The PDK used here is IHP SG13G2 with a modified .lib file: the timing, capacitance and power values were changed, while the .lef, .gds and wire RC files are unchanged. All results below are for the modified .lib, and differ from what the original PDK gives.

### config.mk
export PLATFORM = ihp-sg13g2
export DESIGN_NAME = fib_seq_ctrl_flat
export DESIGN_NICKNAME = d
export VERILOG_FILES = /design/src/rtl/fib_seq_ctrl_if.sv /design/src/rtl/fib_seq_ctrl.sv /design/src/flat_wrapper.sv
export SDC_FILE = /design/constraint.sdc
export NUM_CORES = 1
export LEC_CHECK = 0
export ABC_AREA = 1
export BUFFER_PORTS_ARGS = -buffer_cell sg13g2_buf_2
export CORE_MARGIN = 20
export CORE_UTILIZATION = 55
export CTS_BUF_LIST = sg13g2_buf_4 sg13g2_buf_8 sg13g2_buf_16
export DETAILED_ROUTE_END_ITERATION = 10
export LIB_FILES = /design/modified/sg13g2_stdcell_typ_1p20V_25C.lib
export PLACE_DENSITY = 0.87
export SKIP_LAST_GASP = 1
export SLEW_MARGIN = 25
export SYNTH_ARGS = -nofsm -noshare
export SYNTH_HDL_FRONTEND = slang
export SYNTH_SLANG_ARGS = --single-unit
### constraint.sdc
create_clock -name clk -period 2.5 [get_ports clk]
set_input_delay 0.375 -clock clk [delete_from_list [all_inputs] [get_ports clk]]
set_output_delay 0.375 -clock clk [all_outputs]
set_load 0.02 [all_outputs]
### src/rtl/fib_seq_ctrl_if.sv
// Bundle between host logic, the Fibonacci sequencer and the shared ALU.
// slave = sequencer side, master = host/ALU side. fsm_state mirrors the sequencer FSM for observation.
interface fib_seq_ctrl_if #(
  parameter int WIDTH = 6,
  parameter int CNT_W = 5
);
  logic             start;
  logic             abort;
  logic [WIDTH-1:0] f0;
  logic [WIDTH-1:0] f1;
  logic [CNT_W-1:0] n;
  logic             busy;
  logic             done;
  logic [WIDTH-1:0] fn;
  logic             ovf;
  logic [2:0]       alu_op;
  logic [WIDTH-1:0] alu_a;
  logic [WIDTH-1:0] alu_b;
  logic [WIDTH-1:0] alu_y;
  logic [1:0]       fsm_state;

  // Request/response contract: start is a level sampled on every posedge and only
  // acted on in IDLE (no queuing); done is a single-cycle pulse that qualifies fn/ovf.
  modport slave (
    input  start, abort, f0, f1, n, alu_y,
    output busy, done, fn, ovf, alu_op, alu_a, alu_b, fsm_state
  );

  modport master (
    output start, abort, f0, f1, n, alu_y,
    input  busy, done, fn, ovf, alu_op, alu_a, alu_b, fsm_state
  );
endinterface

### src/rtl/fib_seq_ctrl.sv
// N-term Fibonacci sequencer driving a shared combinational ALU (IDLE -> RUN -> DONE).
// Optional sticky overflow detection is built only when FIB_OVF_DET_EN is defined.
module fib_seq_ctrl #(
  parameter int         WIDTH  = 6,
  parameter int         CNT_W  = 5,
  parameter logic [2:0] ADD_OP = 3'b000
) (
  input  logic            clk,
  input  logic            rst,
  fib_seq_ctrl_if.slave   bus
);

  typedef enum logic [1:0] {
    IDLE = 2'd0,
    RUN  = 2'd1,
    DONE = 2'd2
  } state_t;

  state_t           state;
  state_t           state_nxt;
  logic [WIDTH-1:0] r0;
  logic [WIDTH-1:0] r1;
  logic [WIDTH-1:0] fn_q;
  logic [CNT_W-1:0] cnt;
  logic             accept;
  logic             step;
  logic             finish;

  assign accept = (state == IDLE) && bus.start;
  // abort wins over both stepping and finishing
  assign step   = (state == RUN) && !bus.abort && (cnt > CNT_W'(1));
  assign finish = (state == RUN) && !bus.abort && (cnt <= CNT_W'(1));

  always_ff @(posedge clk) begin
    if (!rst) state <= IDLE;
    else      state <= state_nxt;
  end

  always_comb begin
    state_nxt = state;
    case (state)
      IDLE: if (bus.start) state_nxt = RUN;
      RUN: begin
        if (bus.abort)               state_nxt = IDLE;
        else if (cnt <= CNT_W'(1))   state_nxt = DONE;
      end
      DONE:    state_nxt = IDLE;
      default: state_nxt = IDLE;
    endcase
  end

  always_ff @(posedge clk) begin
    if (!rst) begin
      r0   <= '0;
      r1   <= '0;
      cnt  <= '0;
      fn_q <= '0;
    end else if (accept) begin
      r0  <= bus.f0;
      r1  <= bus.f1;
      cnt <= bus.n;
    end else if (step) begin
      r0  <= r1;
      r1  <= bus.alu_y;
      cnt <= cnt - CNT_W'(1);
    end else if (finish) begin
      fn_q <= (cnt == '0) ? r0 : r1;
    end
  end

`ifdef FIB_OVF_DET_EN
  // Private carry-out adder mirrors the ALU add so overflow needs no ALU flag.
  logic [WIDTH:0] sum_ext;
  logic           ovf_q;

  assign sum_ext = {1'b0, r0} + {1'b0, r1};

  always_ff @(posedge clk) begin
    if (!rst)                       ovf_q <= 1'b0;
    else if (accept)                ovf_q <= 1'b0;
    else if (step && sum_ext[WIDTH]) ovf_q <= 1'b1;
  end

  assign bus.ovf = ovf_q;
`else
  assign bus.ovf = 1'b0;
`endif

  assign bus.busy      = (state != IDLE);
  assign bus.done      = (state == DONE);
  assign bus.fn        = fn_q;
  assign bus.alu_op    = ADD_OP;
  assign bus.alu_a     = r0;
  assign bus.alu_b     = r1;
  assign bus.fsm_state = state;

endmodule

### src/flat_wrapper.sv
// flat-port wrapper written by rule: the top's interface ports become plain ports
module fib_seq_ctrl_flat 
#(
  parameter int         WIDTH  = 6,
  parameter int         CNT_W  = 5,
  parameter logic [2:0] ADD_OP = 3'b000
)
  (clk, rst, bus_start, bus_abort, bus_f0, bus_f1, bus_n, bus_alu_y, bus_busy, bus_done, bus_fn, bus_ovf, bus_alu_op, bus_alu_a, bus_alu_b, bus_fsm_state);
  fib_seq_ctrl_if #(.WIDTH(WIDTH), .CNT_W(CNT_W)) bus_i ();
  input  logic clk;
  input  logic rst;
  input wire logic [$bits(bus_i.start)-1:0] bus_start;
  input wire logic [$bits(bus_i.abort)-1:0] bus_abort;
  input wire logic [$bits(bus_i.f0)-1:0] bus_f0;
  input wire logic [$bits(bus_i.f1)-1:0] bus_f1;
  input wire logic [$bits(bus_i.n)-1:0] bus_n;
  input wire logic [$bits(bus_i.alu_y)-1:0] bus_alu_y;
  output wire logic [$bits(bus_i.busy)-1:0] bus_busy;
  output wire logic [$bits(bus_i.done)-1:0] bus_done;
  output wire logic [$bits(bus_i.fn)-1:0] bus_fn;
  output wire logic [$bits(bus_i.ovf)-1:0] bus_ovf;
  output wire logic [$bits(bus_i.alu_op)-1:0] bus_alu_op;
  output wire logic [$bits(bus_i.alu_a)-1:0] bus_alu_a;
  output wire logic [$bits(bus_i.alu_b)-1:0] bus_alu_b;
  output wire logic [$bits(bus_i.fsm_state)-1:0] bus_fsm_state;
  assign bus_i.start = bus_start;
  assign bus_i.abort = bus_abort;
  assign bus_i.f0 = bus_f0;
  assign bus_i.f1 = bus_f1;
  assign bus_i.n = bus_n;
  assign bus_i.alu_y = bus_alu_y;
  assign bus_busy = bus_i.busy;
  assign bus_done = bus_i.done;
  assign bus_fn = bus_i.fn;
  assign bus_ovf = bus_i.ovf;
  assign bus_alu_op = bus_i.alu_op;
  assign bus_alu_a = bus_i.alu_a;
  assign bus_alu_b = bus_i.alu_b;
  assign bus_fsm_state = bus_i.fsm_state;
  fib_seq_ctrl #(.WIDTH(WIDTH), .CNT_W(CNT_W), .ADD_OP(ADD_OP)) u_core (.clk(clk), .rst(rst), .bus(bus_i));
endmodule
### ihp-sg13g2_excerpts/config.mk
# From ihp-sg13g2/config.mk (excerpt)
# A value set with ?= is a default, which the design's own settings replace.
export DONT_USE_CELLS += \
sg13g2_lgcp_1 \
sg13g2_sighold \
sg13g2_slgcp_1 \
sg13g2_dfrbp_2
export MIN_ROUTING_LAYER    ?= Metal2
export MAX_ROUTING_LAYER    ?= Metal5
### ihp-sg13g2_excerpts/tech.lef
# From ihp-sg13g2/lef/sg13g2_tech.lef (excerpt)
LAYER Metal2
  TYPE ROUTING ;
  DIRECTION VERTICAL ;
  PITCH 0.48 ;
  WIDTH 0.20 ;
END Metal2
LAYER Metal3
  TYPE ROUTING ;
  DIRECTION HORIZONTAL ;
  PITCH 0.42 ;
  WIDTH 0.20 ;
END Metal3
LAYER Metal4
  TYPE ROUTING ;
  DIRECTION VERTICAL ;
  PITCH 0.48 ;
  WIDTH 0.20 ;
END Metal4
LAYER Metal5
  TYPE ROUTING ;
  DIRECTION HORIZONTAL ;
  PITCH 0.42 ;
  WIDTH 0.20 ;
END Metal5
# From ihp-sg13g2/lef/sg13g2_stdcell.lef (excerpt)
SITE CoreSite
  CLASS CORE ;
  SIZE 0.48 BY 3.78 ;
END CoreSite
### ihp-sg13g2_excerpts/setRC.tcl
# From ihp-sg13g2/setRC.tcl (excerpt)
# Resistance in kohm and capacitance in pF, per um of wire. Final timing uses extracted values instead.
set_layer_rc -layer Metal2 -resistance 2.53519E-03 -capacitance 1.69121E-04
set_layer_rc -layer Metal3 -resistance 1.54329E-03 -capacitance 1.82832E-04
set_layer_rc -layer Metal4 -resistance 6.31424E-04 -capacitance 1.66454E-04
set_layer_rc -layer Metal5 -resistance 6.84051E-04 -capacitance 8.57431E-05
set_wire_rc -signal -resistance 2.07259E-03 -capacitance 1.73072E-04
set_wire_rc -clock -resistance 2.48603E-03 -capacitance 1.44812E-04
### ihp-sg13g2_excerpts/modified/cells.lib
/* modified .lib: these are not the original PDK's values */
/* Excerpt of the modified library that the flow read. It holds, for a selection of cell families,
   the type with the most instances after synthesis of run 1. Some cells of the worst setup path
   after layout of run 1 are included. Some of that path's arcs have their delay table, with only
   the index points near the path's slews and loads. Of an arc's conditions, only those that set its
   delay on the path are kept. The other tables are samples, cut to their first index points. Other
   cells, attributes and tables are omitted. */
/* /design/modified/sg13g2_stdcell_typ_1p20V_25C.lib (modified) */
library (sg13g2_stdcell_typ_1p20V_25C) {
  delay_model : table_lookup;
  capacitive_load_unit (1,pf);
  leakage_power_unit : "1pW";
  time_unit : "1ns";
  voltage_unit : "1V";
  input_threshold_pct_fall : 50;
  input_threshold_pct_rise : 50;
  nom_voltage : 1.2;
  output_threshold_pct_fall : 50;
  output_threshold_pct_rise : 50;
  slew_lower_threshold_pct_fall : 20;
  slew_lower_threshold_pct_rise : 20;
  slew_upper_threshold_pct_fall : 80;
  slew_upper_threshold_pct_rise : 80;
  power_lut_template (POWER_7x7ds1) {
    variable_1 : input_transition_time;
    variable_2 : total_output_net_capacitance;
  }
  lu_table_template (TIMING_DELAY_7x7ds1) {
    variable_1 : input_net_transition;
    variable_2 : total_output_net_capacitance;
  }
  power_lut_template (passive_POWER_7x1ds1) {
    variable_1 : input_transition_time;
  }
  cell (sg13g2_a21oi_1) {
    area : 9.072;
    cell_leakage_power : 123.635;
    pin (Y) {
      direction : "output";
      function : "!((A1*A2)+B1)";
      internal_power () {
        related_pin : "B1";
        rise_power (POWER_7x7ds1) {
          index_1 ("0.0186, 0.0966, 0.174");
          index_2 ("0.001, 0.0234, 0.039");
          values ( \
            "0.00275597, 0.00330585, 0.00325512", \
            "0.00268293, 0.00300001, 0.00305904", \
            "0.00287217, 0.00290594, 0.00297906" \
          );
        }
      }
    }
    pin (A1) {
      direction : "input";
      capacitance : 0.00322489;
    }
    pin (A2) {
      direction : "input";
      capacitance : 0.00326295;
    }
    pin (B1) {
      direction : "input";
      capacitance : 0.00307977;
    }
  }
  cell (sg13g2_a21oi_2) {
    area : 14.5152;
    pin (Y) {
      direction : "output";
      function : "!((A1*A2)+B1)";
      timing () {
        related_pin : "B1";
        timing_sense : negative_unate;
        timing_type : combinational;
        when : "(A1 * !A2)";
        cell_fall (TIMING_DELAY_7x7ds1) {
          index_1 ("0.0966, 0.174");
          index_2 ("0.001, 0.0468, 0.078");
          values ( \
            "0.0489334, 0.148785, 0.195446", \
            "0.0617444, 0.191434, 0.246297" \
          );
        }
      }
    }
    pin (A1) {
      direction : "input";
      capacitance : 0.00621995;
    }
    pin (A2) {
      direction : "input";
      capacitance : 0.0065059;
    }
    pin (B1) {
      direction : "input";
      capacitance : 0.00603492;
    }
  }
  cell (sg13g2_and2_1) {
    area : 9.072;
    cell_leakage_power : 122.473;
    pin (X) {
      direction : "output";
      function : "(A*B)";
      timing () {
        related_pin : "A";
        timing_sense : positive_unate;
        timing_type : combinational;
        cell_rise (TIMING_DELAY_7x7ds1) {
          index_1 ("0.0186, 0.0966");
          index_2 ("0.001, 0.0234, 0.039");
          values ( \
            "0.0662975, 0.135082, 0.178785", \
            "0.0984872, 0.168245, 0.211872" \
          );
        }
      }
    }
    pin (A) {
      direction : "input";
      capacitance : 0.00272054;
    }
    pin (B) {
      direction : "input";
      capacitance : 0.00271365;
    }
  }
  cell (sg13g2_buf_1) {
    area : 7.2576;
    cell_leakage_power : 172.095;
    pin (X) {
      direction : "output";
      function : "A";
      timing () {
        related_pin : "A";
        timing_sense : positive_unate;
        timing_type : combinational;
        cell_fall (TIMING_DELAY_7x7ds1) {
          index_1 ("0.0186, 0.0966, 0.174, 0.3294");
          index_2 ("0.039, 0.0648, 0.108");
          values ( \
            "0.232722, 0.326274, 0.482718", \
            "0.288649, 0.382276, 0.538739", \
            "0.323591, 0.417467, 0.573868", \
            "0.37417, 0.468151, 0.624603" \
          );
        }
      }
    }
    pin (A) {
      direction : "input";
      capacitance : 0.00217285;
    }
  }
  cell (sg13g2_dfrbpq_1) {
    area : 48.9888;
    cell_leakage_power : 612.619;
    pin (Q) {
      direction : "output";
      function : "IQ";
      timing () {
        related_pin : "CLK";
        timing_sense : non_unate;
        timing_type : rising_edge;
        cell_rise (TIMING_DELAY_7x7ds1) {
          index_1 ("0.0186, 0.0966, 0.174");
          index_2 ("0.001, 0.0234, 0.039");
          values ( \
            "0.279798, 0.396585, 0.474121", \
            "0.347051, 0.464867, 0.54261", \
            "0.392998, 0.510598, 0.588321" \
          );
        }
      }
    }
    pin (CLK) {
      direction : "input";
      capacitance : 0.0034621;
      internal_power () {
        rise_power (passive_POWER_7x1ds1) {
          index_1 ("0.0186, 0.0966");
          values ( \
            "0.0109363, 0.0105539" \
          );
        }
      }
    }
    pin (D) {
      direction : "input";
      capacitance : 0.00177452;
    }
    pin (RESET_B) {
      direction : "input";
      capacitance : 0.00635832;
    }
    ff (IQ,IQN) {
      clear : "RESET_B'";
      clocked_on : "CLK";
      next_state : "D";
    }
  }
  cell (sg13g2_inv_1) {
    area : 5.4432;
    cell_leakage_power : 118.446;
    pin (Y) {
      direction : "output";
      function : "!(A)";
      timing () {
        related_pin : "A";
        timing_sense : negative_unate;
        timing_type : combinational;
        cell_rise (TIMING_DELAY_7x7ds1) {
          index_1 ("0.0186, 0.0966, 0.174");
          index_2 ("0.001, 0.0234");
          values ( \
            "0.027968, 0.11546", \
            "0.0541734, 0.173235", \
            "0.0672646, 0.219001" \
          );
        }
      }
    }
    pin (A) {
      direction : "input";
      capacitance : 0.00335492;
    }
  }
  cell (sg13g2_nand2_1) {
    area : 7.2576;
    cell_leakage_power : 136.493;
    pin (Y) {
      direction : "output";
      function : "!(A*B)";
    }
    pin (A) {
      direction : "input";
      capacitance : 0.0026262;
    }
    pin (B) {
      direction : "input";
      capacitance : 0.00271009;
    }
  }
  cell (sg13g2_nand3_1) {
    area : 9.072;
    pin (Y) {
      direction : "output";
      function : "!(A*B*C)";
      timing () {
        related_pin : "C";
        timing_sense : negative_unate;
        timing_type : combinational;
        cell_fall (TIMING_DELAY_7x7ds1) {
          index_1 ("0.0966, 0.174, 0.3294");
          index_2 ("0.001, 0.0234");
          values ( \
            "0.112734, 0.304318", \
            "0.135849, 0.340249", \
            "0.167619, 0.401783" \
          );
        }
      }
    }
    pin (A) {
      direction : "input";
      capacitance : 0.00262059;
    }
    pin (B) {
      direction : "input";
      capacitance : 0.00273864;
    }
    pin (C) {
      direction : "input";
      capacitance : 0.00271104;
    }
  }
  cell (sg13g2_nor2_2) {
    area : 10.8864;
    cell_leakage_power : 147.616;
    pin (Y) {
      direction : "output";
      function : "!(A+B)";
      timing () {
        related_pin : "A";
        timing_sense : negative_unate;
        timing_type : combinational;
        cell_rise (TIMING_DELAY_7x7ds1) {
          index_1 ("0.0186, 0.0966, 0.174");
          index_2 ("0.001, 0.0234, 0.039");
          values ( \
            "0.0527888, 0.142312, 0.20309", \
            "0.0840557, 0.183443, 0.245288", \
            "0.0999511, 0.215378, 0.280831" \
          );
        }
      }
    }
    pin (A) {
      direction : "input";
      capacitance : 0.00522299;
    }
    pin (B) {
      direction : "input";
      capacitance : 0.00504389;
    }
  }
  cell (sg13g2_o21ai_1) {
    area : 9.072;
    cell_leakage_power : 122.841;
    pin (Y) {
      direction : "output";
      function : "!((A1+A2)*B1)";
      timing () {
        related_pin : "A1";
        timing_sense : negative_unate;
        timing_type : combinational;
        cell_rise (TIMING_DELAY_7x7ds1) {
          index_1 ("0.0186, 0.0966, 0.174");
          index_2 ("0.001, 0.0234, 0.039");
          values ( \
            "0.0661731, 0.221391, 0.327674", \
            "0.0943948, 0.253472, 0.360035", \
            "0.112745, 0.280927, 0.387881" \
          );
        }
      }
      internal_power () {
        related_pin : "B1";
        rise_power (POWER_7x7ds1) {
          index_1 ("0.0186, 0.0966");
          index_2 ("0.001, 0.0234");
          values ( \
            "0.00229577, 0.00299195", \
            "0.00208786, 0.002672" \
          );
        }
      }
    }
    pin (A1) {
      direction : "input";
      capacitance : 0.00384357;
    }
    pin (A2) {
      direction : "input";
      capacitance : 0.00380828;
    }
    pin (B1) {
      direction : "input";
      capacitance : 0.00365898;
    }
  }
  cell (sg13g2_tiehi) {
    area : 7.2576;
    cell_leakage_power : 52.2595;
    pin (L_HI) {
      direction : "output";
      function : "1";
    }
  }
  cell (sg13g2_xnor2_1) {
    area : 14.5152;
    cell_leakage_power : 377.848;
    pin (Y) {
      direction : "output";
      function : "!(A^B)";
      timing () {
        related_pin : "A";
        timing_sense : non_unate;
        timing_type : combinational;
        cell_rise (TIMING_DELAY_7x7ds1) {
          index_1 ("0.0186, 0.0966, 0.174");
          index_2 ("0.001, 0.0234");
          values ( \
            "0.0538521, 0.184551", \
            "0.0811184, 0.216397", \
            "0.0980567, 0.243903" \
          );
        }
      }
    }
    pin (A) {
      direction : "input";
      capacitance : 0.0059591;
    }
    pin (B) {
      direction : "input";
      capacitance : 0.00539361;
    }
  }
}
Results with the modified .lib:
# Cells and area after synthesis of run 1, for the excerpt's cell types
[synth_cells_by_type] cell="dfrbpq_1" count=25 area_um2=1224.7
[synth_cells_by_type] cell="a21oi_1" count=25 area_um2=226.8
[synth_cells_by_type] cell="o21ai_1" count=19 area_um2=172.4
[synth_cells_by_type] cell="nand2_1" count=19 area_um2=137.9
[synth_cells_by_type] cell="nor2_2" count=15 area_um2=163.3
[synth_cells_by_type] cell="inv_1" count=8 area_um2=43.5
[synth_cells_by_type] cell="and2_1" count=7 area_um2=63.5
[synth_cells_by_type] cell="a21oi_2" count=5 area_um2=72.6
[synth_cells_by_type] cell="buf_1" count=5 area_um2=36.3
[synth_cells_by_type] cell="nand3_1" count=4 area_um2=36.3
[synth_cells_by_type] cell="xnor2_1" count=2 area_um2=29.0
[synth_cells_by_type] cell="tiehi" count=1 area_um2=7.3
[synth_cells_by_type] cell="other types (12)" count=39 area_um2=380.8
[synth_cells_by_type] cell="all cells" count=174 area_um2=2594.4

# Slew, load and delay along the final worst setup path of run 1
# Extracted parasitics: loads include the wires, and delays are computed at the effective capacitance, not at the whole load.
[layout_path_start] path_kind="flip-flop to flip-flop" launch_clk_at_ns=0.3493
[layout_arcs] cell="dfrbpq_1" pins="CLK->Q" edge_in_out="rise->rise" input_wire_delay_ns=0.0000 input_transition_ns=0.0857 load_cap_pF=0.0229 cell_delay_ns=0.4526
[layout_arcs] cell="nand3_1" pins="C->Y" edge_in_out="rise->fall" input_wire_delay_ns=0.0001 input_transition_ns=0.1781 load_cap_pF=0.0117 cell_delay_ns=0.2347
[layout_arcs] cell="nor2_2" pins="A->Y" edge_in_out="fall->rise" input_wire_delay_ns=0.0001 input_transition_ns=0.1709 load_cap_pF=0.0348 cell_delay_ns=0.2616
[layout_arcs] cell="nor2_2" pins="B->Y" edge_in_out="rise->fall" input_wire_delay_ns=0.0007 input_transition_ns=0.2231 load_cap_pF=0.0362 cell_delay_ns=0.2017
[layout_arcs] cell="buf_1" pins="A->X" edge_in_out="fall->fall" input_wire_delay_ns=0.0001 input_transition_ns=0.1413 load_cap_pF=0.0540 cell_delay_ns=0.3630
[layout_arcs] cell="nor2_2" pins="B->Y" edge_in_out="fall->rise" input_wire_delay_ns=0.0007 input_transition_ns=0.2799 load_cap_pF=0.0097 cell_delay_ns=0.1588
[layout_arcs] cell="a21oi_2" pins="B1->Y" edge_in_out="rise->fall" input_wire_delay_ns=0.0001 input_transition_ns=0.1298 load_cap_pF=0.0059 cell_delay_ns=0.0664
[layout_arcs] cell="nor2_2" pins="B->Y" edge_in_out="fall->rise" input_wire_delay_ns=0.0000 input_transition_ns=0.0978 load_cap_pF=0.0028 cell_delay_ns=0.0783
[layout_path_end] t_arrival_ns=2.1682 required_ns=2.6361 slack_ns=0.4678

Results with the modified .lib:
==> out/results.md, run 1 <==
• completed — result of the run
• simple AND/OR/NAND/NOR gates — largest family of logic cells by synthesized area
• 25 — Seq cells post-synth
• 4 — Initial DRT Pass Iterations
• 0 — number of maximum-capacitance violations
• 3280 um^2 — cell area after layout
• 5.62 mm — routed wire length
• 48 — number of I/O port buffers
• 2 — buffer levels on the longest clock path
• 0.544 — weighted congestion reported at the end of routability-driven placement
• 0 — Final Max Slew Viols
• sg13g2_buf_4 — root buffer cell
• 4.57 mm — post-detailed-placement half-perimeter wirelength
• 22.0 um — WL per Instance
• 0.0112 — xor/xnor share of the synthesized area
• 7 — worst r2r path cells
• 11800 um^2 — DIE AREA
• flop — Setup crit end kind
• 130 — DRT iter0 DRCs
• 0.813 — ratio of final minimum period to clock period
• 9 — maximum number of pins on one net before global-route repair
• 0 — Post-route DRC
• sg13g2_dfrbpq_1 (47%), sg13g2_a21oi_1 (8.7%), sg13g2_o21ai_1 (6.6%) — Area contributors post-synth
• 8.83 mm — global-route wire length before repair
• 1 — Syn. warnings
• 0 — number of buffers inserted by hold repair at cts
• reg -> reg — critical path type
• 3 — hold-critical path depth
• 5.23 — post-DR vias/cell
• 2640 ps — endpoint required time on the critical path
• 5 — TritonCTS buffer count
• 224 — total of fill cells in the finished design
• 378 ps — Slew @ Worst Pin
• 0.472 — fraction of the yosys area taken by sequential cells
• 305 nW/um^2 — PwrDens
• 0.318 — share of final-layout standard cells stronger than drive strength 1
• 24 — number of distinct library cell variants in the gate-level netlist after synthesis
• 14.9 um^2 — Synth Area per Inst
• 2590 um^2 — Synth Cell Area
• 4380 um^2 — core footprint
• 0 — antenna violations before repair
• 0 — total gr overflow
• 0.592 — starting utilization of the core area
• 0.849 — relative max-transition margin
• 0 — number of cells upsized or downsized after cts
• 0.203 — complex-gate fraction of the synthesized area
• 281 — count of nets after finishing
• 1339 — via count of the first global-routing pass
• 3160 um^2 — cell area after placement
• 0 — Fin. Hold Viols
• 0.0924 uW — leakage power total
• 8 — Worst Path Max Fanout
• 0 ps — summed negative setup slack over all endpoints
• 26.3% — synth-to-layout area growth
• 109 um — chip width
• 1334 — detailed-route via count
• 25 — total clock sinks
• 109 um — die extent in y
• 0.472 — fraction of synthesized cell area taken by the top area cell type
• 0 — number of post-CTS setup repair buffers
• 492 MHz — Max Clk Rate
• 0 — final-report setup violation count
• 5.13 ps — final setup skew
• 2030 ps — final critical path time including I/O delays and setup
• 0.229 — post-synthesis share of cell area spent on and, or, nand and nor gates
• 0 — max-fanout violation count
• in -> reg — HP Class
• 2 — H-tree levels
• 350 ps — clock latency on the worst-skew pair
• 0 — proportion of synthesized area in mux cells
• 2170 ps — arrival time reported for the critical path endpoint
• sg13g2_dfrbpq_1 — dominant cell type by area after synthesis
• 0.0677 — global-route usage over all layers
• 90 ps — CTS clock-pin slew for the worst setup and hold paths
• flop — kind of launch point of the worst setup path
• 174 — synthesized netlist cell count
• 0 — antenna violation net count after detailed routing
• 53 — number of top-level design ports
• 0 — antenna fix cells
• no — unrepaired setup endpoints after global routing
• 0 — number of tapcells
• done — TritonCTS clock tree
• 2.80 mV — maximum ir drop on the vdd rail
• 470 ps — worst reg2reg setup slack
• 17 — cell row count
[power breakdown]
part / internal, uW / switching, uW / total, uW
Clock: 148 / 99.8 / 248
Sequential: 564 / 17.3 / 582
Combinational: 68.0 / 101 / 169
[logic make-up (layout without fill, tap and decap cells)]
| kind of cell | after synthesis | count (layout) |
|---|---|---|
| compound gates | 54 | 54 |
| simple gates | 68 | 68 |
| other cells | 2 | 29 |
| buf+inv | 23 | 77 |
| flops | 25 | 25 |
| xor+xnor | 2 | 2 |
[worst max-delay path, cell delays in order, from the launching register on]
cell	delay [ps]
sg13g2_dfrbpq_1	450
sg13g2_nand3_1	230
sg13g2_nor2_2	260
sg13g2_nor2_2	200
sg13g2_buf_1	360
sg13g2_nor2_2	160
sg13g2_a21oi_2	70
sg13g2_nor2_2	80
[placed cells by master, fill, tap and decap left out, types with 7 or more instances in the layout]
cell,instances
sg13g2_o21ai_1,19
sg13g2_a21oi_1,25
sg13g2_inv_1,8
sg13g2_buf_4,8
sg13g2_nor2_2,15
sg13g2_buf_1,9
sg13g2_buf_2,48
sg13g2_and2_1,7
sg13g2_nor2_1,10
sg13g2_nand2b_1,8
sg13g2_nand2_1,19
sg13g2_dfrbpq_1,25
sg13g2_tiehi,25
[cell type report]
class                           count  area, um^2  area share
Sequential cell                    25        1220       0.374
Clock buffer                        8         116      0.0354
Tie cell                           29         210      0.0642
Multi-Input combinational cell    124        1150       0.350
Inverter                           12        76.2      0.0233
Timing Repair Buffer               57         501       0.153
[metrics by stage]
step	cells	utilization	hold slack [ps]	total power, uW	worst slack (ps)
2_1_floorplan	201	-	521	711	856
3_3_place_gp	247	0.722	512	758	530
3_5_place_dp	247	0.722	512	762	432
4_1_cts	255	0.748	286	1000	464
5_1_grt	255	0.748	269	1040	264
6_report	255	0.748	294	998	468
[path summary, 6_finish.rpt]
path,start,endpoint
worst max-delay path,u_core.bus.fsm_state[0],u_core.bus.alu_b[0]
worst min-delay path,bus_n[0],u_core.cnt[0]
worst max register to register,u_core.bus.fsm_state[0],u_core.bus.alu_b[0]
worst min register to register,u_core.bus.fn[0],u_core.bus.fn[0]
[registers in the layout, summed over array words and instances (netlist names)]
| signal | flops |
|---|---|
| u_core.bus.alu_a | 6 |
| u_core.bus.alu_b | 6 |
| u_core.bus.fn | 6 |
| u_core.bus.fsm_state | 2 |
| u_core.cnt | 5 |
[cell usage after synthesis]
cell type and count:
sg13g2_nor2_1 10, sg13g2_buf_2 2, sg13g2_nor2b_1 2, sg13g2_tiehi 1, sg13g2_tielo 1, sg13g2_o21ai_1 19, sg13g2_inv_4 1, sg13g2_xnor2_1 2
sg13g2_and2_1 7, sg13g2_nand2_2 1, sg13g2_a21oi_2 5, sg13g2_nor2_2 15, sg13g2_buf_4 2, sg13g2_nand2b_1 8, sg13g2_buf_1 5, sg13g2_inv_1 8
sg13g2_nand3_1 4, sg13g2_dfrbpq_1 25, sg13g2_a22oi_1 5, sg13g2_a21oi_1 25, sg13g2_inv_2 3, sg13g2_nand2_1 19, sg13g2_nor3_1 2, sg13g2_buf_8 2
[per-layer routing]
layer	global-route usage	wire length, um
Metal2	0.186	3140
Metal3	0.0965	2330
Metal4	0	154
Metal5	0	0
Power figures use the tool's default switching activity.
==> run 2, diff against run 1 <==
--- a/config.mk
+++ b/config.mk
@@ -5,14 +5,14 @@
 export SDC_FILE = /design/constraint.sdc
 export NUM_CORES = 1
 export LEC_CHECK = 0
-export ABC_AREA = 1
+export ABC_AREA = 0
 export BUFFER_PORTS_ARGS = -buffer_cell sg13g2_buf_2
 export CORE_MARGIN = 20
-export CORE_UTILIZATION = 55
+export CORE_UTILIZATION = 51
 export CTS_BUF_LIST = sg13g2_buf_4 sg13g2_buf_8 sg13g2_buf_16
 export DETAILED_ROUTE_END_ITERATION = 10
 export LIB_FILES = /design/modified/sg13g2_stdcell_typ_1p20V_25C.lib
-export PLACE_DENSITY = 0.87
+export PLACE_DENSITY = 0.82
 export SKIP_LAST_GASP = 1
 export SLEW_MARGIN = 25
 export SYNTH_ARGS = -nofsm -noshare
==> constraint.sdc (replaced) <==
create_clock -name clk -period 2.03 [get_ports clk]
set_input_delay 0.3045 -clock clk [delete_from_list [all_inputs] [get_ports clk]]
set_output_delay 0.3045 -clock clk [all_outputs]
set_load 0.02 [all_outputs]
Results with the modified .lib:
==> out/results.md, run 2 <==
• sg13g2_buf_4 — root buffer cell
• 90 ps — CTS clock-pin slew for the worst setup and hold paths
• 4.59 mm — post-detailed-placement half-perimeter wirelength
• 2.94 mm — Metal2 layer wirelength in the final routing
• 0 — max-fanout violation count
• in -> reg — HP Class
• 2.12 mV — maximum ir drop on the vdd rail
• reg -> reg — critical path type
• 259 — total of fill cells in the finished design
• 0 — antenna fix cells
• sg13g2_buf_2 — most common cell after layout, fill and taps aside
• 350 ps — clock latency on the worst-skew pair
• 10.4 ps — final setup skew
• 0 ps — summed negative setup slack over all endpoints
• 1302 — detailed-route via count
• 5 — TritonCTS buffer count
• 0.0655 — global-route usage over all layers
• 7 — Worst Path Max Fanout
• 26.0% — synth-to-layout area growth
• 0.911 — ratio of final minimum period to clock period
• 403 ps — Slew @ Worst Pin
• 0 — number of buffers inserted by hold repair at cts
• 0 — number of post-CTS setup repair buffers
• 25 — total clock sinks
• u_core.bus.fsm_state[0] — startpoint of the lowest-slack register-to-register path
• 111 um — chip width
• u_core.bus.alu_a[3] — endpoint of the lowest-slack register-to-register path
• 0 — Fin. Hold Viols
• nor2b_1 > nand3_1 > buf_1 > nor2_2 > nor3_2 — critical path cell sequence
• 2 — buffer levels on the longest clock path
• sg13g2_dfrbpq_1 — dominant cell type by area after synthesis
• 0 — total gr overflow
• 0.557 — weighted congestion reported at the end of routability-driven placement
• 2590 um^2 — Synth Cell Area
• completed — result of the run
• Metal4 — top layer used by detailed routing
• no — unrepaired setup endpoints after global routing
• sg13g2_dfrbpq_1 (47%), sg13g2_o21ai_1 (9.5%), sg13g2_a21oi_1 (6.3%) — Area contributors post-synth
• 2.45 mm — Metal3 Wirelength
• sg13g2_o21ai_1 (27), sg13g2_dfrbpq_1 (25), sg13g2_a21oi_1 (18) — Commonest cells post-synth
• 111 um — die extent in y
• 4 — Initial DRT Pass Iterations
• 5 — worst r2r path cells
• 48 — number of I/O port buffers
• 18 — cell row count
• 0.474 — fraction of synthesized cell area taken by the top area cell type
• 12400 um^2 — DIE AREA
• flop — kind of launch point of the worst setup path
• 9 — maximum number of pins on one net before global-route repair
• 22.8 um — WL per Instance
• 8.80 mm — global-route wire length before repair
• u_core.bus.alu_a[3] — worst setup path endpoint
• 0 — Final Max Slew Viols
• 148 um — Metal4 Wirelength
• 0 — number of cells upsized or downsized after cts
• 0 — final-report setup violation count
• 0 — antenna violations before repair
• 0.313 — share of final-layout standard cells stronger than drive strength 1
• 4830 um^2 — core footprint
• done — TritonCTS clock tree
• 0.118 uW — leakage power total
• 0.535 — starting utilization of the core area
• 0.474 — fraction of the yosys area taken by sequential cells
• 16.2 um^2 — Synth Area per Inst
• 0 — antenna violation net count after detailed routing
• u_core.bus.fsm_state[0] — Worst setup startpoint
• 160 — synthesized netlist cell count
• 269 — count of nets after finishing
• 25 — Seq cells post-synth
• 2170 ps — endpoint required time on the critical path
• 3140 um^2 — cell area after placement
• 2 — H-tree levels
• 180 ps — worst reg2reg setup slack
• 540 MHz — Max Clk Rate
• 5.36 — post-DR vias/cell
• 3260 um^2 — cell area after layout
• 374 nW/um^2 — PwrDens
• sg13g2_o21ai_1 — most common cell in the synthesized netlist
• 64 — DRT iter0 DRCs
• sg13g2_dfrbpq_1 — ys flop type
• 1990 ps — arrival time reported for the critical path endpoint
• 420 ps — slowest stage delay, CP
• 0 — number of tapcells
• 5.54 mm — routed wire length
• sg13g2_buf_2 (48), sg13g2_o21ai_1 (27), sg13g2_dfrbpq_1 (25), sg13g2_tiehi (25), sg13g2_a21oi_1 (18) — top library cells by usage in the layout, fill and taps aside
• sg13g2_dfrbpq_1 — cell with the biggest individual delay on the critical path
• 0.839 — relative max-transition margin
• 1 — Syn. warnings
• 1850 ps — final critical path time including I/O delays and setup
• 53 — number of top-level design ports
• flop — Setup crit end kind
• 1373 — via count of the first global-routing pass
• 24 — number of distinct library cell variants in the gate-level netlist after synthesis
• 0 — Post-route DRC
• 0 — number of maximum-capacitance violations
==> run 2: cell count changes in the layout (fill, tap and decap cells not counted), moves of 4 or more <==
| cell | change |
|---|---|
| sg13g2_nor3_1 | +14 |
| sg13g2_a21oi_1 | -7 |
| sg13g2_o21ai_1 | +8 |
| sg13g2_a22oi_1 | -5 |
| sg13g2_nand2b_1 | -7 |
| sg13g2_a21oi_2 | -5 |
| sg13g2_nand2_1 | -16 |
| sg13g2_nand4_1 | +4 |
| sg13g2_nor2_2 | -5 |
| sg13g2_buf_1 | +8 |
| sg13g2_and2_1 | -6 |
| sg13g2_nor3_2 | +10 |
==> run 2: cell families after synthesis <==
logic type,count (synthesis),synth area share
mux,2,0.0140
compound gates,45,0.158
other cells,2,0.00561
flops,25,0.474
simple gates,64,0.262
buf+inv,22,0.0870
==> run 2: worst min path at each step <==
stage / slack [ps] / depth (start not counted) / start / endpoint
after floorplan: 480 / 2 / bus_n[4] / u_core.cnt[4]
after global placement: 510 / 2 / u_core.bus.fn[5] / u_core.bus.fn[5]
after detailed placement: 510 / 2 / u_core.bus.fn[0] / u_core.bus.fn[0]
after CTS: 220 / 3 / bus_alu_y[0] / u_core.bus.alu_b[0]
after global routing: 210 / 3 / bus_n[3] / u_core.cnt[3]
final: 220 / 3 / bus_f0[1] / u_core.bus.alu_a[1]
==> run 2: per-stage QoR <==
| step | worst slack [ps] | hold WS, ps | std cells | utilization | power [uW] |
|---|---|---|---|---|---|
| final | 180 | 223 | 243 | 0.674 | 1220 |
| after global routing | 12.7 | 205 | 243 | 0.674 | 1260 |
| after CTS | 206 | 218 | 243 | 0.674 | 1220 |
| after detailed placement | 260 | 514 | 235 | 0.650 | 928 |
| after global placement | 290 | 512 | 235 | 0.650 | 924 |
| after floorplan | 374 | 476 | 187 | - | 864 |
==> run 2: worst max-delay path: cells and delay by family, from the launching register on <==
kind | cells | cell delay, ps
AND/OR/NAND/NOR | 4 | 860
flip-flops | 1 | 420
buffers and inverters | 1 | 360
==> run 2: cell type report <==
class                   count  area (um^2)  share of cell area
clock buffers               8          116              0.0356
inverters                   5         27.2             0.00835
multi-input cells         111         1120               0.344
flip-flops and latches     25         1220               0.376
tie cells                  29          210              0.0646
repair buffers             65          559               0.171
==> run 2: power by group <==
group / internal [uW] / total [uW] / switching (uW)
clock network: 182 / 305 / 123
registers: 698 / 723 / 24.5
logic: 80.2 / 191 / 110
total: 961 / 1220 / 258
==> run 2: per-layer routing <==
layer	track usage	up-vias
Metal1	-	724
Metal2	0.164	555
Metal3	0.105	23
Metal4	0	0
Metal5	0	-
==> run 3, diff against run 2 <==
--- a/config.mk
+++ b/config.mk
@@ -6,13 +6,13 @@
 export NUM_CORES = 1
 export LEC_CHECK = 0
 export ABC_AREA = 0
-export BUFFER_PORTS_ARGS = -buffer_cell sg13g2_buf_2
 export CORE_MARGIN = 20
-export CORE_UTILIZATION = 51
+export CORE_UTILIZATION = 60
 export CTS_BUF_LIST = sg13g2_buf_4 sg13g2_buf_8 sg13g2_buf_16
 export DETAILED_ROUTE_END_ITERATION = 10
+export DONT_BUFFER_PORTS = 1
 export LIB_FILES = /design/modified/sg13g2_stdcell_typ_1p20V_25C.lib
-export PLACE_DENSITY = 0.82
+export PLACE_DENSITY = 0.8
 export SKIP_LAST_GASP = 1
 export SLEW_MARGIN = 25
 export SYNTH_ARGS = -nofsm -noshare
Results with the modified .lib:
==> out/results.md, run 3 (same netlist as run 2, synthesis figures left out) <==
• completed — result of the run
• 16 — cell row count
• u_core.cnt[1] — end point of the worst hold path
• 25 — total clock sinks
• 6.24 — post-DR vias/cell
• 106 um — die extent in y
• 2.40 mm — Metal3 Wirelength
• 193 — total of fill cells in the finished design
• 272 ps — Place WS
• u_core.bus.fn[2] — endpoint of the lowest-slack register-to-register path
• 28.0 um — WL per Instance
• 0 — Post-route DRC
• 0 — number of buffers inserted by hold repair at cts
• 5.70 mV — maximum ir drop on the vdd rail
• in -> reg — HP Class
• sg13g2_buf_4 — root buffer cell
• 0.836 — relative max-transition margin
• 1960 ps — arrival time reported for the critical path endpoint
• 8.97 ps — final setup skew
• 2 — hold-critical path depth
• 3950 um^2 — core footprint
• 0 — number of tapcells
• 0 — number of maximum-capacitance violations
• 8.20 mm — global-route wire length before repair
• 102 — DRT iter0 DRCs
• 8.28% — synth-to-layout area growth
• 1191 — detailed-route via count
• 2 — buffer levels on the longest clock path
• 0.655 — starting utilization of the core area
• 11200 um^2 — DIE AREA
• flop — Setup crit end kind
• u_core.cnt[3] — startpoint of the lowest-slack register-to-register path
• 412 ps — Slew @ Worst Pin
• sg13g2_o21ai_1 (27), sg13g2_dfrbpq_1 (25), sg13g2_tiehi (25) — top library cells by usage in the layout, fill and taps aside
• 25 — maximum number of pins on one net before global-route repair
• 217 — count of nets after finishing
• 0.162 — share of final-layout standard cells stronger than drive strength 1
• 0.0699 — global-route usage over all layers
• 2.80 mm — Metal2 layer wirelength in the final routing
• 53 — number of top-level design ports
• 4.27 mm — post-detailed-placement half-perimeter wirelength
• 0 — max-fanout violation count
• 7 — Worst Path Max Fanout
• 0 — number of I/O port buffers
• sg13g2_o21ai_1 — most common cell after layout, fill and taps aside
• 340 ps — clock latency on the worst-skew pair
• sg13g2_dfrbpq_1 — cell with the biggest individual delay on the critical path
• 5.35 mm — routed wire length
• 0 — antenna violation net count after detailed routing
• 0 — antenna fix cells
• 540 MHz — Max Clk Rate
• 2800 um^2 — cell area after layout
• 1219 — via count of the first global-routing pass
• reg -> reg — critical path type
• 0 — Fin. Hold Viols
• 0 ps — summed negative setup slack over all endpoints
• 0 — number of post-CTS setup repair buffers
• flop — kind of launch point of the worst setup path
• 5 — TritonCTS buffer count
• 0.912 — ratio of final minimum period to clock period
• 0 — Final Max Slew Viols
• 1850 ps — final critical path time including I/O delays and setup
• 0.562 — weighted congestion reported at the end of routability-driven placement
• 106 um — chip width
• 0 — number of cells upsized or downsized after cts
• 5 — Initial DRT Pass Iterations
• no — unrepaired setup endpoints after global routing
• 1170 uW — overall power consumption
• or4_1 > buf_1 > nor3_2 > o21ai_1 > a21oi_1 — critical path cell sequence
• 5 — worst r2r path cells
• 2140 ps — endpoint required time on the critical path
• 0 — antenna violations before repair
• 72.4 ps — worst hold slack
• rst — worst min-delay path startpoint
• 418 nW/um^2 — PwrDens
• 142 um — Metal4 Wirelength
• 2 — H-tree levels
• 0 — final-report setup violation count
• 410 ps — slowest stage delay, CP
• 2680 um^2 — cell area after placement
• Metal4 — top layer used by detailed routing
• 180 ps — setup slack of the critical path after layout
• done — TritonCTS clock tree
• 0.0847 uW — leakage power total
• 90 ps — CTS clock-pin slew for the worst setup and hold paths
• 180 ps — worst reg2reg setup slack
• 0 — total gr overflow
==> run 3: area by class of cell <==
cell class	instances	area, um^2	share of cell area
sequential	25	1220	0.437
multi-input combinational	111	1120	0.401
tie	29	210	0.0752
clock buffer	8	116	0.0415
timing repair buffer	13	99.8	0.0356
inverter	5	27.2	0.00972
==> run 3: worst max-delay path by stage <==
stage,slack [ps],end,startpoint
finish,180,u_core.bus.fn[2],u_core.cnt[3]
global route,10,u_core.bus.alu_a[0],u_core.bus.fsm_state[0]
CTS,180,u_core.bus.fn[3],u_core.cnt[3]
global placement,330,u_core.bus.fn[3],u_core.cnt[3]
detailed placement,270,u_core.bus.alu_b[2],u_core.bus.fsm_state[0]
floorplan,370,u_core.cnt[0],u_core.bus.fsm_state[0]
==> run 3: stage by stage <==
step            util  instances
6_report       0.709        191
5_1_grt        0.709        191
4_1_cts        0.709        191
3_5_place_dp   0.680        183
3_3_place_gp   0.680        183
2_1_floorplan      -        187
==> run 3: report_power, final <==
group	switching, uW	internal (uW)	total, uW
clock network	122	182	304
registers	44.4	698	743
logic	78.1	44.3	122
total	244	925	1170
==> run 3: critical path: cells and delay by family (launching register included) <==
family | cells | cell delay (ps)
AOI/OAI and AO/OA | 2 | 220
buffers and inverters | 1 | 270
DFF | 1 | 410
and+or+nand+nor | 2 | 710
==> run 3: per-layer routing <==
layer / vias up / GRT usage
Metal1: 612 / -
Metal5: - / 0
Metal2: 542 / 0.181
Metal4: 0 / 0
Metal3: 37 / 0.108
